===== config.mk =====
export PLATFORM = ihp-sg13g2
export DESIGN_NAME = imem_loader
export DESIGN_NICKNAME = d
export VERILOG_FILES = /design/src/rtl/imem_loader.sv
export SDC_FILE = /design/constraint.sdc
export NUM_CORES = 1
export LEC_CHECK = 0
export ABC_AREA = 0
export BUFFER_PORTS_ARGS = -buffer_cell sg13g2_buf_2
export CAP_MARGIN = 20
export CORE_MARGIN = 25
export CORE_UTILIZATION = 55
export DETAILED_ROUTE_END_ITERATION = 7
export GPL_TIMING_DRIVEN = 0
export PLACE_DENSITY_LB_ADDON = 0.3
export SLEW_MARGIN = 25
export SYNTH_ARGS = -nofsm -noshare
export SYNTH_HDL_FRONTEND = slang
export SYNTH_SLANG_ARGS = --single-unit

===== constraint.sdc =====
create_clock -name clk -period 4.46 [get_ports clk]
set_input_delay 0.223 -clock clk [delete_from_list [all_inputs] [get_ports clk]]
set_output_delay 0.223 -clock clk [all_outputs]
set_load 0.02 [all_outputs]

===== src/rtl/imem_loader.sv =====
// Byte-stream program loader: frames of MAGIC, LEN_LO, LEN_HI, then N little-endian 32-bit words written to imem.
// Define IMEM_LOADER_CHECKSUM_EN to require a trailing XOR checksum byte (state CHK) before a frame is accepted.
module imem_loader #(
    parameter int unsigned      ALEN        = 32,
    parameter int unsigned      DEPTH_WORDS = 4096,
    parameter logic [ALEN-1:0]  BASE_ADDR   = 32'h0000_0000,
    parameter logic [7:0]       MAGIC       = 8'hA5
) (
    input  logic            clk,
    input  logic            rst,
    input  logic            rx_valid,
    input  logic [7:0]      rx_data,
    output logic            mem_we,
    output logic [ALEN-1:0] mem_addr,
    output logic [31:0]     mem_wdata,
    output logic            cpu_hold,
    output logic            load_done,
    output logic            load_error,
    output logic [15:0]     words_written
);

    typedef enum logic [2:0] {
        S_IDLE, S_LEN_LO, S_LEN_HI, S_DATA, S_CHK, S_DONE, S_ERROR
    } state_t;

    state_t            state_q, state_d;
    logic [15:0]       len_q, len_d;
    logic [1:0]        byte_idx_q, byte_idx_d;
    logic [23:0]       asm_q, asm_d;
    logic              mem_we_q, mem_we_d;
    logic [ALEN-1:0]   mem_addr_q, mem_addr_d;
    logic [31:0]       mem_wdata_q, mem_wdata_d;
    logic              cpu_hold_q, cpu_hold_d;
    logic              load_done_q, load_done_d;
    logic              load_error_q, load_error_d;
    logic [15:0]       words_written_q, words_written_d;
    logic [15:0]       frame_len;
    logic              is_magic;
    logic              finish;

    assign frame_len = {rx_data, len_q[7:0]};
    assign is_magic  = rx_valid && (rx_data == MAGIC);

`ifdef IMEM_LOADER_CHECKSUM_EN
    logic [7:0] chk_q, chk_d;

    // Running XOR over LEN_LO through the last data byte; cleared by any accepted MAGIC.
    always_comb begin
        chk_d = chk_q;
        if (rx_valid) begin
            if ((state_q == S_IDLE || state_q == S_DONE || state_q == S_ERROR) && is_magic)
                chk_d = 8'h00;
            else if (state_q == S_LEN_LO || state_q == S_LEN_HI || state_q == S_DATA)
                chk_d = chk_q ^ rx_data;
        end
    end

    always_ff @(posedge clk) begin
        if (rst) chk_q <= 8'h00;
        else     chk_q <= chk_d;
    end
`endif

    always_comb begin
        state_d         = state_q;
        len_d           = len_q;
        byte_idx_d      = byte_idx_q;
        asm_d           = asm_q;
        mem_we_d        = 1'b0;
        mem_addr_d      = mem_addr_q;
        mem_wdata_d     = mem_wdata_q;
        cpu_hold_d      = cpu_hold_q;
        load_done_d     = load_done_q;
        load_error_d    = load_error_q;
        words_written_d = words_written_q;
        finish          = 1'b0;

        case (state_q)
            S_IDLE, S_DONE, S_ERROR: begin
                if (is_magic) begin
                    state_d         = S_LEN_LO;
                    cpu_hold_d      = 1'b1;
                    load_done_d     = 1'b0;
                    load_error_d    = 1'b0;
                    words_written_d = 16'd0;
                end
            end
            S_LEN_LO: begin
                if (rx_valid) begin
                    len_d[7:0] = rx_data;
                    state_d    = S_LEN_HI;
                end
            end
            S_LEN_HI: begin
                if (rx_valid) begin
                    len_d      = frame_len;
                    byte_idx_d = 2'd0;
                    if (frame_len == 16'd0) begin
                        finish = 1'b1;
                    end else if (32'(frame_len) > DEPTH_WORDS) begin
                        state_d      = S_ERROR;
                        load_error_d = 1'b1;
                    end else begin
                        state_d = S_DATA;
                    end
                end
            end
            S_DATA: begin
                if (rx_valid) begin
                    byte_idx_d = byte_idx_q + 2'd1;
                    asm_d      = {rx_data, asm_q[23:8]};
                    // words_written doubles as the word index of the next write.
                    if (byte_idx_q == 2'd3) begin
                        mem_we_d        = 1'b1;
                        mem_addr_d      = BASE_ADDR + ALEN'({words_written_q, 2'b00});
                        mem_wdata_d     = {rx_data, asm_q};
                        words_written_d = words_written_q + 16'd1;
                        if (words_written_q == len_q - 16'd1) finish = 1'b1;
                    end
                end
            end
`ifdef IMEM_LOADER_CHECKSUM_EN
            S_CHK: begin
                if (rx_valid) begin
                    if (rx_data == chk_q) begin
                        state_d     = S_DONE;
                        cpu_hold_d  = 1'b0;
                        load_done_d = 1'b1;
                    end else begin
                        state_d      = S_ERROR;
                        load_error_d = 1'b1;
                    end
                end
            end
`endif
            default: state_d = S_IDLE;
        endcase

        if (finish) begin
`ifdef IMEM_LOADER_CHECKSUM_EN
            state_d = S_CHK;
`else
            state_d     = S_DONE;
            cpu_hold_d  = 1'b0;
            load_done_d = 1'b1;
`endif
        end
    end

    always_ff @(posedge clk) begin
        if (rst) begin
            state_q         <= S_IDLE;
            len_q           <= 16'd0;
            byte_idx_q      <= 2'd0;
            asm_q           <= 24'd0;
            mem_we_q        <= 1'b0;
            mem_addr_q      <= BASE_ADDR;
            mem_wdata_q     <= 32'd0;
            cpu_hold_q      <= 1'b0;
            load_done_q     <= 1'b0;
            load_error_q    <= 1'b0;
            words_written_q <= 16'd0;
        end else begin
            state_q         <= state_d;
            len_q           <= len_d;
            byte_idx_q      <= byte_idx_d;
            asm_q           <= asm_d;
            mem_we_q        <= mem_we_d;
            mem_addr_q      <= mem_addr_d;
            mem_wdata_q     <= mem_wdata_d;
            cpu_hold_q      <= cpu_hold_d;
            load_done_q     <= load_done_d;
            load_error_q    <= load_error_d;
            words_written_q <= words_written_d;
        end
    end

    assign mem_we        = mem_we_q;
    assign mem_addr      = mem_addr_q;
    assign mem_wdata     = mem_wdata_q;
    assign cpu_hold      = cpu_hold_q;
    assign load_done     = load_done_q;
    assign load_error    = load_error_q;
    assign words_written = words_written_q;

endmodule


Yosys cells after proc, flatten, opt, wreduce, memory -nomap -nowiden --
Index checks and enable logic that the tools add are counted.
Word-level totals: bits in registers 113, output and inout port bits 84, logic and storage cells 92
Cells by class: bitwise operators 3, add/sub/neg operators 3, order comparisons 1, reduce and logical (&&, ||, !) cells 22, multiplexer cells 30, eq/ne operators 20
Operators by type and width (count):
- 16-bit 2-to-1 mux | 3
- 16-bit one-hot mux with 2 select lines | 1
- 3-bit 2-to-1 mux | 6
- 16-bit by 1-bit adder with 16-bit output, second input constant | 1
- 16-bit equality test | 1
- 16-bit by 13-bit greater-than comparator with 1-bit output, second input constant | 1
- 16-bit zero test | 1
- 2-bit != test, second input constant | 8
- 8-bit one-hot mux with 2 select lines | 1
- 16-bit by 1-bit subtractor with 16-bit output, second input constant | 1
- 5-bit AND reduction | 3
- 1-bit 2-to-1 mux | 12
- 3-bit != test, second input constant | 4
- 3-bit one-hot mux with 4 select lines | 1
- 2-bit nonzero test | 5
- 3-bit AND reduction | 3
- 8-bit equality test, second input constant | 1
- 8-bit 2-to-1 mux | 1
- 2-bit AND reduction | 4
- 3-bit by 2-bit equality test with 1-bit output, second input constant | 2
- 3-bit equality test, second input constant | 2
- 3-bit OR reduction | 2
- 2-bit 2-to-1 mux | 2
- 1-bit one-hot mux with 2 select lines | 2
- other kinds (9) | 11

Depth between registers and ports, before layout --
Gate-level depths: netlist of the first run.
depth in word-level cells 8, mapped depth 10, gate-level depth less buffers 7

Worst setup path before layout of the first run --
No wires, ideal clock.
path type register to register, start register words_written_q[5], in the netlist words_written[5], end register words_written_q[15], in the netlist words_written[15], clock period less this slack 1.495 ns, arrival 1.378 ns, data required time 4.343 ns, setup slack 2.965 ns, library setup time 0.117 ns, stages on the path, launching flop included 9, cells stage by stage dfrbpq_1 -> buf_1 -> and4_1 -> nand3_1 -> or4_1 -> nor4_2 -> nand3_1 -> nor3_1 -> a21o_1
On the way: longest elaborated chain between the ends 4
Ends and longest elaborated chain:
- from (decl) | RTL line 36 | logic [15:0] words_written_q, words_written_d;
- from (signal assigned) | RTL line 174 | words_written_q <= words_written_d;
- 16-bit by 1-bit adder with 16-bit output | RTL line 117 | words_written_d = words_written_q + 16'd1;
- 16-bit 2-to-1 mux | RTL line 113 | if (byte_idx_q == 2'd3) begin
- 16-bit 2-to-1 mux | RTL line 109 | if (rx_valid) begin
- 16-bit one-hot mux with 2 select lines | RTL line 78 | case (state_q)
Every way passes these cells. The select of a mux whose other input is x is not followed. A chain may end at the register's enable or synchronous reset.

Final worst setup path of the first run --
start register state_q[2], end register mem_wdata_q[24], in the netlist mem_wdata[24]
On the way: longest elaborated chain between the ends 2
Ends and longest elaborated chain:
- from (decl) | RTL line 26 | state_t state_q, state_d;
- from (signal assigned) | RTL line 164 | state_q <= state_d;
- 3-bit by 2-bit equality test with 1-bit output | RTL line 78
- 3-bit AND reduction (no source line)
- to (signal assigned) | RTL line 170 | mem_wdata_q <= mem_wdata_d;
- to (decl) | RTL line 32 | logic [31:0] mem_wdata_q, mem_wdata_d;
Every way passes these cells.

==> metrics.log, run 1 <==
[metrics] data required time at the worst endpoint: roughly 4.8 ns
[metrics] CTS tree: built
[metrics] Port Buf Inserts: 77
[metrics] violations in the final reports: fanout limit
[metrics] hold crit path type: input port to flip-flop
[metrics] clock latency of the later-clocked register in the worst-skew pair: 0.43 ns
[metrics] signal arrival time at the worst endpoint: 2.39 ns
[metrics] highest clock rate: 477.4 MHz
[metrics] yosys warns: 1
[metrics] switching pwr: about 450 uW
[metrics] global-route wire length before repair: 36370 um
[metrics] clock transition at the register clock pins on the worst setup and hold paths after CTS: 0.04 ns
[metrics] Syn Inst Count: 652
[metrics] summed instance area of the synthesized netlist: 10470 um^2
[metrics] cell area after layout: 13260 um^2
[metrics] simple-gate share of the synthesized area: 24.47%
[metrics] setup bufs post-CTS: 0
[metrics] total negative slack for setup checks: 0 ns
[metrics] Synth Flop Type: sg13g2_dfrbpq_1
[metrics] IR Drop Worst-Case VDD: 0.002872 V
[metrics] # Taps: 0
[metrics] Final setup viols: 0
[metrics] average cell area after synthesis: roughly 16 um^2
[metrics] non-filler cells, final: 951
[metrics] post-synth top area share: 52.88%
[metrics] sequential area share after synthesis: 52.88%
[metrics] most area-hungry cell type in the Yosys netlist: sg13g2_dfrbpq_1
[metrics] setup slack after layout: around 2.4 ns
[metrics] signed area change from the synthesized netlist to the final layout: 26.67%
[metrics] largest cells by area after synthesis: sg13g2_dfrbpq_1, sg13g2_nand2_1, sg13g2_a21oi_1
[metrics] part of the power in the clock network: a little over a third
[metrics] Final Core Density: a little under three quarters
[metrics] core region area: 18680 um^2
[metrics] Leakage Power: 413.9 nW
[metrics] per-cell routed wire length: 24.32 um
[metrics] buffers from clock root to sink, at most: 3
[metrics] detailed router's first-iteration violation count: 306
[metrics] post-route worst hold slack: between 0.03 and 0.04 ns
[metrics] boundary pin count: between 90 and 100
[metrics] post-synthesis xor/xnor area fraction: 3.744%
[metrics] Cell variety after synth: 34
[metrics] pins over their fanout limit: 1
[metrics] maximum number of pins on one net before global-route repair: 17
[metrics] fraction of the cycle the final worst path needs: 46.97%
[metrics] number of violations of the max-capacitance limit: 0
[metrics] switching power share of the total: 18.41%
[metrics] area of the die: 35330 um^2
[metrics] most frequent cell after synthesis: sg13g2_nand2_1
[metrics] routed wire length: approximately 23000 um
[metrics] Final Hold Violating Endpoints: 0
[metrics] worst relative slew slack: 86.54%
[metrics] Worst Path Max Fanout: 8
[metrics] setup repair after global routing missed its margin: false
[metrics] residual DRC count: 0
[metrics] path type of the worst setup path: flip-flop to flip-flop
[metrics] CP endpoint kind: flip-flop
[metrics] estimated wirelength of the detail-placed design: 17860 um
[metrics] worst slack, placed: between 2 and 2.5 ns
[metrics] number of synthesized register bits: 113
[metrics] DP Cell Count: roughly 900
[metrics] total routing resource utilization after global routing: 8.827%
[metrics] Seq pwr share: 57.0%
[metrics] cts bufs inserted: 49
[metrics] number of antenna violations at the first check in global routing: 0
[metrics] cell-internal power: 2.002 mW
[metrics] pwr dens: 185.0 nW/um^2
[metrics] clock net sink count: 113
[metrics] combinational family with the most area after synthesis: simple AND/OR/NAND/NOR gates
[metrics] outcome: complete, but fails checks
[metrics] fill count: 861
[metrics] gr ovfl total: 0
[metrics] Diodes inserted: 0
[metrics] effective utilization at floorplan: 56.04%
[metrics] First-pass DRT Iterations: 4
[metrics] proportion of layout cells with a drive suffix above 1: between 10 and 15%
[metrics] actual slew at the worst max-slew pin: 0.3374 ns
[metrics] post-cts gate resize count: 0
[metrics] top cells by count, synth: sg13g2_nand2_1, sg13g2_dfrbpq_1, sg13g2_a21oi_1
[metrics] total vias in the final route: 5213
[metrics] die boundary height: roughly 190 um
[metrics] Compound-Gate Fraction of Synth Area: ~11%
[metrics] post-place instance area: 12310 um^2
[metrics] via count of the first global-routing pass: roughly 5300
[metrics] share of cell area taken by muxes after synthesis: 2.080%
[metrics] number of H-tree levels: 5
[metrics] DR vias/cell: 5.482
[metrics] standard-cell rows: 36
[metrics] clock root buffer: sg13g2_buf_4
[metrics] post-layout power: approximately 2.5 mW
[metrics] die width: 188.0 um
[metrics] max-slew violation count: 0
[metrics] number of nets in the layout: 949
[metrics] final worst clock skew: 0.01957 ns
[metrics] kind of start point of the critical path: flip-flop
[metrics] minimum clock period: 2.095 ns
[metrics] Placer Congestion: approximately 0.53
[metrics] count of nets left with antenna violations after detail routing: 0
[metrics] portion of total power attributed to combinational logic: under 10%
[cells by family (layout without fill, tap and decap cells)]
logic type,Yosys count,count (layout)
xor+xnor,27,27
compound gates,119,119
simple gates,306,306
flops,113,113
buf+inv,73,245
mux,12,12
other cells,2,129
[registers in the layout, summed over array words and instances, names as in the netlist]
signal	count
load_done	1
cpu_hold	1
byte_idx_q	2
state_q	3
words_written	16
mem_addr	16
mem_wdata	32
mem_we	1
len_q	16
asm_q	24
load_error	1
[repair_timing]
item	CTS	global route
setup endpoints to repair	0	0
hold buffers	0	1
hold endpoints to repair	0	3
[worst max-delay path, stage by stage (launching register included)]
cell and delay, ns:
sg13g2_dfrbpq_1 0.18, sg13g2_buf_4 0.08, sg13g2_buf_1 0.15, sg13g2_nand3b_1 0.11, sg13g2_buf_1 0.15, sg13g2_nor2_1 0.06
sg13g2_buf_2 0.13, sg13g2_nand2_1 0.14, sg13g2_buf_1 0.16, sg13g2_buf_1 0.24, sg13g2_buf_1 0.19, sg13g2_buf_1 0.20
sg13g2_nand2_1 0.09, sg13g2_a21oi_1 0.09
[area by class of cell]
type	count	area, um^2	share of cell area (%)
clock buffer	49	856.4	6.458
buffer	63	562.5	4.241
inverter	10	54.43	0.4105
multi-input combinational	464	4302	32.44
sequential	113	5536	41.74
tie	129	936.2	7.060
clock inverter	15	81.65	0.6157
timing repair buffer	108	932.6	7.032
[cells in the final DEF (no fill, tap or decap)]
master,n
sg13g2_buf_8,19
sg13g2_mux2_1,12
sg13g2_a21o_1,4
sg13g2_or3_1,3
sg13g2_nand2_1,180
sg13g2_inv_1,25
sg13g2_xor2_1,13
sg13g2_a21oi_1,92
sg13g2_buf_4,35
sg13g2_xnor2_1,14
sg13g2_buf_2,79
sg13g2_and2_1,14
sg13g2_nand4_1,6
sg13g2_nor2b_1,4
sg13g2_or4_1,3
sg13g2_a22oi_1,2
sg13g2_dfrbpq_1,113
sg13g2_o21ai_1,15
sg13g2_a221oi_1,5
sg13g2_nor4_1,2
sg13g2_dlygate4sd3_1,1
sg13g2_and4_1,3
sg13g2_tielo,16
sg13g2_nand3b_1,13
sg13g2_nor3_1,10
sg13g2_a21oi_2,1
sg13g2_nor2_1,35
sg13g2_buf_1,85
sg13g2_nor4_2,5
sg13g2_nand3_1,12
sg13g2_tiehi,113
sg13g2_buf_16,1
sg13g2_or2_1,8
sg13g2_nand2b_1,6
sg13g2_and3_1,2
[layer usage]
| layer | track usage (%) | vias to the layer above | wire length, um |
|---|---|---|---|
| Metal5 | 0 | - | 2 |
| Metal4 | 0.09913 | 2 | 959 |
| Metal3 | 13.93 | 170 | 10440 |
| Metal2 | 22.18 | 2347 | 11720 |
| Metal1 | - | 2694 | - |
[power groups by stage]
stage / Clock [mW] / Sequential (mW) / Combinational (mW)
2_1_floorplan: 0 / 1.41 / 0.130
3_3_place_gp: 0 / 1.41 / 0.161
3_5_place_dp: 0 / 1.41 / 0.174
4_1_cts: 0.873 / 1.40 / 0.175
5_1_grt: 0.934 / 1.40 / 0.199
6_report: 0.875 / 1.40 / 0.181
[final timing paths]
check        slack [ns]             to  startpoint  depth (start not counted)
max reg2reg        2.37  mem_wdata[24]  state_q[2]                         13
min reg2reg        0.30   mem_wdata[4]    asm_q[4]                          2
max                2.37  mem_wdata[24]  state_q[2]                         13
min                0.04  mem_wdata[27]  rx_data[3]                          3
Note: power is estimated with default switching activity, not from simulation.
==> run 2, diff against run 1 <==
--- a/config.mk
+++ b/config.mk
@@ -5,11 +5,11 @@
 export SDC_FILE = /design/constraint.sdc
 export NUM_CORES = 1
 export LEC_CHECK = 0
-export ABC_AREA = 0
+export ABC_AREA = 1
 export BUFFER_PORTS_ARGS = -buffer_cell sg13g2_buf_2
 export CAP_MARGIN = 20
 export CORE_MARGIN = 25
-export CORE_UTILIZATION = 55
+export CORE_UTILIZATION = 51
 export DETAILED_ROUTE_END_ITERATION = 7
 export GPL_TIMING_DRIVEN = 0
 export PLACE_DENSITY_LB_ADDON = 0.3
==> constraint.sdc (replaced) <==
create_clock -name clk -period 1.9 [get_ports clk]
set_input_delay 0.095 -clock clk [delete_from_list [all_inputs] [get_ports clk]]
set_output_delay 0.095 -clock clk [all_outputs]
set_load 0.02 [all_outputs]
==> run 2 against run 1 <==
Compared with the run above:
- the run ends with fanout limit, setup timing unresolved
- via count is 8.5% higher
- synthesized cell count is 2.0% lower
- area after synthesis is 5.0% lower
- register-to-register slack worse by 2.5 ns
- clock skew is 0.013 ns lower
==> metrics.log, run 2 <==
[metrics] boundary pin count: 95
[metrics] routed wire length: 25400 um
[metrics] Final Hold Violating Endpoints: 0
[metrics] cell-by-cell trace of the critical path: buf_8 -> inv_4 -> nor2_2 -> nor2_2 -> inv_1 -> o21ai_1 -> inv_2 -> buf_1 -> buf_1 -> buf_1 -> buf_1 -> buf_1 -> buf_1 -> buf_1 -> buf_1 -> buf_1 -> buf_1 -> buf_1 -> buf_1 -> buf_1 -> a21oi_1 -> nand2_2 -> nor2_2 -> nor2_2
[metrics] core region area: 18940 um^2
[metrics] First-pass DRT Iterations: 5
[metrics] gr ovfl total: 0
[metrics] DR vias/cell: 5.616
[metrics] kind of start point of the critical path: flip-flop
[metrics] data required time at the worst endpoint: between 2 and 2.5 ns
[metrics] fill count: 808
[metrics] fraction of the cycle the final worst path needs: 106.8%
[metrics] Port Buf Inserts: approximately 80
[metrics] global-route wire length before repair: approximately 36000 um
[metrics] Synth Flop Type: sg13g2_dfrbpq_1
[metrics] final worst clock skew: 0.006355 ns
[metrics] post-synth top area share: 55.67%
[metrics] most frequent cell on the critical path: sg13g2_buf_1
[metrics] die boundary height: roughly 190 um
[metrics] estimated wirelength of the detail-placed design: 17880 um
[metrics] # Taps: 0
[metrics] top library cells by usage in the layout, fill and taps aside: sg13g2_buf_1, sg13g2_tiehi, sg13g2_dfrbpq_1
[metrics] Placer Congestion: 0.5003
[metrics] post-layout power: 8.039 mW
[metrics] CP endpoint kind: flip-flop
[metrics] summed instance area of the synthesized netlist: 9945 um^2
[metrics] path type of the worst setup path: flip-flop to flip-flop
[metrics] flip-flop count of the largest register after layout: 32
[metrics] setup repair after global routing missed its margin: true
[metrics] Storage cell area: 5545 um^2
[metrics] highest clock rate: 492.8 MHz
[metrics] max-slew violation count: 0
[metrics] cts bufs inserted: 49
[metrics] multi-input combinational cell area: ~3700 um^2
[metrics] IR Drop Worst-Case VDD: between 0.008 and 0.009 V
[metrics] proportion of layout cells with a drive suffix above 1: 21.05%
[metrics] violations in the final reports: fanout limit, setup timing
[metrics] Diodes inserted: 0
[metrics] clock transition at the register clock pins on the worst setup and hold paths after CTS: 0.02 ns
[metrics] CTS tree: built
[metrics] Leakage Power: around 400 nW
[metrics] largest cells by area after synthesis: sg13g2_dfrbpq_1, sg13g2_o21ai_1, sg13g2_a21oi_1
[metrics] buffers from clock root to sink, at most: 3
[metrics] area of the die: 35960 um^2
[metrics] effective utilization at floorplan: between 50% and 60%
[metrics] most frequent cell after synthesis: sg13g2_dfrbpq_1
[metrics] total negative slack for setup checks: -0.2645 ns
[metrics] yosys warns: 1
[metrics] clock net sink count: roughly 110
[metrics] Cell variety after synth: 27
[metrics] count of nets left with antenna violations after detail routing: 0
[metrics] number of nets in the layout: 1005
[metrics] signed area change from the synthesized netlist to the final layout: 42.86%
[metrics] setup slack after layout: -0.1291 ns
[metrics] worst path buffer plus inverter count: 17
[metrics] Syn Inst Count: 639
[metrics] master of the slowest instance on the critical path: sg13g2_o21ai_1
[metrics] top cells by count, synth: sg13g2_dfrbpq_1, sg13g2_o21ai_1, sg13g2_a21oi_1
[metrics] commonest non-fill, non-tap cell in the layout: sg13g2_buf_1
[metrics] per-cell routed wire length: approximately 25 um
[metrics] hold crit path type: input port to flip-flop
[metrics] standard-cell rows: 36
[metrics] gate family responsible for the most delay along the worst path: buffers and inverters
[metrics] number of antenna violations at the first check in global routing: 0
[metrics] clock latency of the later-clocked register in the worst-skew pair: roughly 0.36 ns
[metrics] DP Cell Count: between 800 and 900
[metrics] actual slew at the worst max-slew pin: slightly below 0.4 ns
[metrics] maximum number of pins on one net before global-route repair: 17
[metrics] number of violations of the max-capacitance limit: 0
[metrics] Worst Path Max Fanout: 5
[metrics] signal arrival time at the worst endpoint: 2.28 ns
[metrics] pins over their fanout limit: 1
[metrics] worst relative slew slack: 84.24%
[metrics] most area-hungry cell type in the Yosys netlist: sg13g2_dfrbpq_1
[metrics] residual DRC count: 0
[metrics] minimum clock period: 2.029 ns
[metrics] pwr dens: 565.9 nW/um^2
[metrics] total routing resource utilization after global routing: 8.817%
[metrics] Final setup viols: 8
[metrics] Largest stage delay, worst path: between 0.2 and 0.25 ns
[metrics] die width: 189.6 um
[metrics] number of H-tree levels: 5
[metrics] number of synthesized register bits: 113
[metrics] detailed router's first-iteration violation count: 415
[metrics] outcome: complete, but fails checks
[metrics] average cell area after synthesis: 15.56 um^2
[metrics] total vias in the final route: 5655
[metrics] Final Core Density: between 70% and 80%
[metrics] clock root buffer: sg13g2_buf_8
[metrics] sequential area share after synthesis: 55.67%
[metrics] non-filler cells, final: 1007
[metrics] via count of the first global-routing pass: ~5300
==> run 2: changes by cell type in the layout (fill, tap and decap cells not counted), moves of 15 or more <==
| cell | previous run | this run |
|---|---|---|
| sg13g2_nand2_2 | 0 | 16 |
| sg13g2_o21ai_1 | 15 | 95 |
| sg13g2_nand2_1 | 180 | 49 |
| sg13g2_buf_16 | 1 | 16 |
| sg13g2_nand3_1 | 12 | 34 |
| sg13g2_buf_8 | 19 | 37 |
| sg13g2_buf_4 | 35 | 4 |
| sg13g2_nor2_2 | 0 | 17 |
| sg13g2_inv_1 | 25 | 87 |
| sg13g2_buf_1 | 85 | 117 |
==> run 2: per-stage QoR <==
stage          cell area (um^2)  hold WS, ns  setup WS (ns)
6_report                  14210      0.01593        -0.1291
5_1_grt                   14210      0.01858        -0.1765
4_1_cts                   13640     0.007987       0.003787
3_5_place_dp              11780       0.2784        -0.5601
3_3_place_gp              11570       0.2771        -0.1074
2_1_floorplan             10870       0.1594         0.2276
==> run 2: worst paths after layout <==
kind               from  slack (ns)      endpoint  depth (start not counted)
min reg2reg    asm_q[2]        0.29  mem_wdata[2]                          2
max          state_q[0]       -0.13    state_q[0]                         24
min          rx_data[6]        0.02     asm_q[22]                          3
max reg2reg  state_q[0]       -0.13    state_q[0]                         24
==> run 2: where the power goes <==
| group | internal [mW] | switching [mW] |
|---|---|---|
| sequential | 3.34 | 0.0437 |
| combinational | 0.476 | 0.671 |
| clock | 2.51 | 0.995 |
| total | 6.33 | 1.71 |
==> run 2: final cells by class <==
type	instances	share of cell area (%)
Tie cell	129	6.590
Sequential cell	113	39.03
Clock buffer	49	10.59
Timing Repair Buffer	177	11.06
Buffer	47	2.874
Inverter	86	3.550
Multi-Input combinational cell	391	25.73
Clock inverter	15	0.5747
==> run 2: logic make-up (layout without fill, tap and decap cells) <==
kind of cell | count (synthesis) | in the layout | share of synthesized area, %
and+or+nand+nor | 194 | 194 | 16.62
AOI/OAI and AO/OA | 181 | 181 | 16.51
buffers and inverters | 133 | 374 | 8.721
DFF | 113 | 113 | 55.67
xor gates and xnor gates | 16 | 16 | 2.335
other | 2 | 129 | 0.1460
==> run 2: worst min-delay path, stage by stage <==
cell            delay (ns)
sg13g2_buf_2          0.07
sg13g2_inv_1          0.10
sg13g2_a21oi_1        0.08
==> run 2: repair_timing <==
action | CTS | global route
hold buffers | 11 | 0
pin swaps | 6 | 25
resized for setup | 15 | 48
setup endpoints to repair | 56 | 36
endpoints found under the hold margin | 11 | 0
setup buffers | 8 | 52
==> run 2: metal layers <==
layer	GRT usage [%]	vias up	wire, um
Metal2	24.28	2581	13880
Metal4	0.1357	6	1885
Metal5	0	-	48
Metal1	-	2773	-
Metal3	12.24	295	9585
==> run 3, diff against run 2 <==
--- a/config.mk
+++ b/config.mk
@@ -5,11 +5,10 @@
 export SDC_FILE = /design/constraint.sdc
 export NUM_CORES = 1
 export LEC_CHECK = 0
-export ABC_AREA = 1
 export BUFFER_PORTS_ARGS = -buffer_cell sg13g2_buf_2
 export CAP_MARGIN = 20
 export CORE_MARGIN = 25
-export CORE_UTILIZATION = 51
+export CORE_UTILIZATION = 52
 export DETAILED_ROUTE_END_ITERATION = 7
 export GPL_TIMING_DRIVEN = 0
 export PLACE_DENSITY_LB_ADDON = 0.3
==> run 3 against run 2 <==
Compared with the run above:
- the flow finishes with violations (fanout limit)
- non-clock buffer count decreased by 43
- sequential share of layout area increased by 0.32 points
- clock power about the same
- combinational power decreased by 61%
- final cell count decreased by 4.6%
- wire length decreased by 6.6%
- global-route usage about the same
- maximum frequency increased by 11%
- via count decreased by 6.5%
- register-to-register slack improved by 0.21 ns
- worst hold slack improved by 0.065 ns
- highest routed layer is now Metal4
==> metrics.log, run 3 (synthesized netlist as in run 1, its figures left out) <==
[metrics] outcome: complete, but fails checks
[metrics] violations in the final reports: fanout limit
[metrics] worst setup path endpoint: load_done
[metrics] CP endpoint kind: flip-flop
[metrics] IR Drop Worst-Case VDD: about 0.0065 V
[metrics] worst path buffer plus inverter count: 3
[metrics] buffers from clock root to sink, at most: 3
[metrics] gr busiest metal: Metal2
[metrics] Placer Congestion: between 0.5 and 0.6
[metrics] Metal2 usage: between 20% and 30%
[metrics] total vias in the final route: 5286
[metrics] setup repair after global routing missed its margin: false
[metrics] detailed router's first-iteration violation count: just under 300
[metrics] top library cells by usage in the layout, fill and taps aside: sg13g2_nand2_1, sg13g2_dfrbpq_1, sg13g2_tiehi
[metrics] cell-internal power: 5.962 mW
[metrics] Worst Path Max Fanout: 7
[metrics] kind of start point of the critical path: flip-flop
[metrics] Global Route Metal3 Usage: about 14%
[metrics] number of stages on the worst setup path: 10
[metrics] commonest non-fill, non-tap cell in the layout: sg13g2_nand2_1
[metrics] post-layout power: 7.225 mW
[metrics] clock latency of the later-clocked register in the worst-skew pair: about 0.37 ns
[metrics] standard-cell rows: 37
[metrics] signal arrival time at the worst endpoint: about 2.0 ns
[metrics] gr ovfl total: 0
[metrics] portion of total power attributed to combinational logic: 6.1%
[metrics] area of the die: between 30000 and 40000 um^2
[metrics] switching power share of the total: about 17%
[metrics] pwr dens: 513.6 nW/um^2
[metrics] via count of the first global-routing pass: 5332
[metrics] hold crit path type: input port to flip-flop
[metrics] die width: roughly 190 um
[metrics] estimated wirelength of the detail-placed design: 17960 um
[metrics] endpoint of the lowest-slack register-to-register path: load_done
[metrics] CTS tree: built
[metrics] Port Buf Inserts: between 70 and 80
[metrics] highest clock rate: 549.4 MHz
[metrics] Final Hold Violating Endpoints: 0
[metrics] number of H-tree levels: 5
[metrics] Diodes inserted: 0
[metrics] First-pass DRT Iterations: 5
[metrics] proportion of layout cells with a drive suffix above 1: 15.40%
[metrics] max-slew violation count: 0
[metrics] signed area change from the synthesized netlist to the final layout: 34.39%
[metrics] total negative slack for setup checks: 0 ns
[metrics] cell-by-cell trace of the critical path: buf_16 -> nor4_2 -> nand3_1 -> buf_2 -> mux2_1 -> mux2_1 -> o21ai_1 -> nand4_1 -> buf_2 -> a221oi_1
[metrics] residual DRC count: 0
[metrics] Leakage Power: ~450 nW
[metrics] clock transition at the register clock pins on the worst setup and hold paths after CTS: 0.02 ns
[metrics] number of antenna violations at the first check in global routing: 0
[metrics] amount of wire on Metal4 after detailed routing: 1057 um
[metrics] Final setup viols: 0
[metrics] pins over their fanout limit: 1
[metrics] non-filler cells, final: 961
[metrics] # Taps: 0
[metrics] launch point of the worst reg-to-reg path: len_q[4]
[metrics] flip-flop count of the largest register after layout: 32
[metrics] per-cell routed wire length: between 20 and 25 um
[metrics] critical path startpoint: len_q[4]
[metrics] global routing usage on Metal4: less than 1%
[metrics] fraction of the cycle the final worst path needs: a little over nine tenths
[metrics] clock root buffer: sg13g2_buf_8
[metrics] routed wire length: 23720 um
[metrics] die boundary height: roughly 190 um
[metrics] DR vias/cell: 5.501
[metrics] Detail Route Metal3 WL: 10790 um
[metrics] number of violations of the max-capacitance limit: 0
[metrics] cell count of the worst reg-to-reg path: 10
[metrics] final worst clock skew: 0.01434 ns
[metrics] global-route wire length before repair: 36840 um
[metrics] r2r setup slk: 0.08 ns
[metrics] boundary pin count: 95
[metrics] worst relative slew slack: a little under nine tenths
[metrics] Largest stage delay, worst path: 0.25 ns
[metrics] core region area: 19740 um^2
[metrics] Metal2 Wirelength: ~12000 um
[metrics] path type of the worst setup path: flip-flop to flip-flop
[metrics] number of nets in the layout: approximately 960
[metrics] count of nets left with antenna violations after detail routing: 0
[metrics] minimum clock period: 1.820 ns
[metrics] part of the power in the clock network: 48.3%
[metrics] worst hold path startpoint: rx_valid
[metrics] cts bufs inserted: 49
[metrics] effective utilization at floorplan: 53.04%
[metrics] total routing resource utilization after global routing: just under 9%
[metrics] post-place instance area: 12310 um^2
[metrics] data required time at the worst endpoint: 2.12 ns
[metrics] cell area after layout: 14070 um^2
[metrics] switching pwr: 1.262 mW
[metrics] actual slew at the worst max-slew pin: 0.3597 ns
[metrics] DP Cell Count: 886
[metrics] master of the slowest instance on the critical path: sg13g2_nor4_2
[metrics] clock net sink count: 113
[metrics] Seq pwr share: 45.6%
[metrics] maximum number of pins on one net before global-route repair: 17
[metrics] gate family responsible for the most delay along the worst path: simple AND/OR/NAND/NOR gates
## run 3: worst min-delay path by stage
stage,endpoint,slack [ns],cells past startpoint
global route,load_done,0.07,3
floorplan,asm_q[16],0.20,2
detailed placement,mem_wdata[4],0.29,2
global placement,mem_addr[16],0.28,2
CTS,load_done,0.07,3
finish,load_done,0.08,3
## run 3: final cells by class
type                       instances  area (um^2)
clock inverter                    15        81.65
timing repair buffer             119         1092
tie                              129        936.2
fill                             903         5668
buffer                            62        555.2
clock buffer                      49         1504
sequential                       113         5536
multi-input combinational        464         4309
inverter                          10        54.43
## run 3: repair_timing
item,in CTS,in global routing
endpoints found under the setup margin,8,14
hold endpoints to repair,24,0
setup buffers,0,4
gates resized for setup,4,2
cloned,0,0
pin swaps,0,3
hold buffers,8,0
## run 3: metal layers
| metal | up-vias | share of wire [%] |
|---|---|---|
| Metal1 | 2720 | - |
| Metal2 | 2373 | 50 |
| Metal3 | 193 | 45 |
| Metal4 | 0 | 4.5 |
| Metal5 | - | 0 |
## run 3: metrics by stage
stage / hold slack (ns) / setup WS [ns] / utilization, %
6_report: 0.08114 / 0.07992 / 71.28
3_3_place_gp: 0.2850 / 0.07969 / 61.25
3_5_place_dp: 0.2851 / -0.1424 / 62.36
2_1_floorplan: 0.2008 / 0.4051 / -
4_1_cts: 0.06528 / 0.03052 / 71.12
5_1_grt: 0.06526 / 0.01708 / 71.28
## run 3: worst min-delay path: stages
cell and delay, ns:
sg13g2_buf_2 0.08, sg13g2_nand2_1 0.12, sg13g2_a221oi_1 0.11
## run 3: power groups by stage
stage | Clock (mW) | Sequential [mW] | Combinational, mW
final | 3.49 | 3.29 | 0.444
after global routing | 3.66 | 3.29 | 0.484
after CTS | 3.52 | 3.29 | 0.421
after detailed placement | 0 | 3.32 | 0.407
after global placement | 0 | 3.31 | 0.377
after floorplan | 0 | 3.31 | 0.305
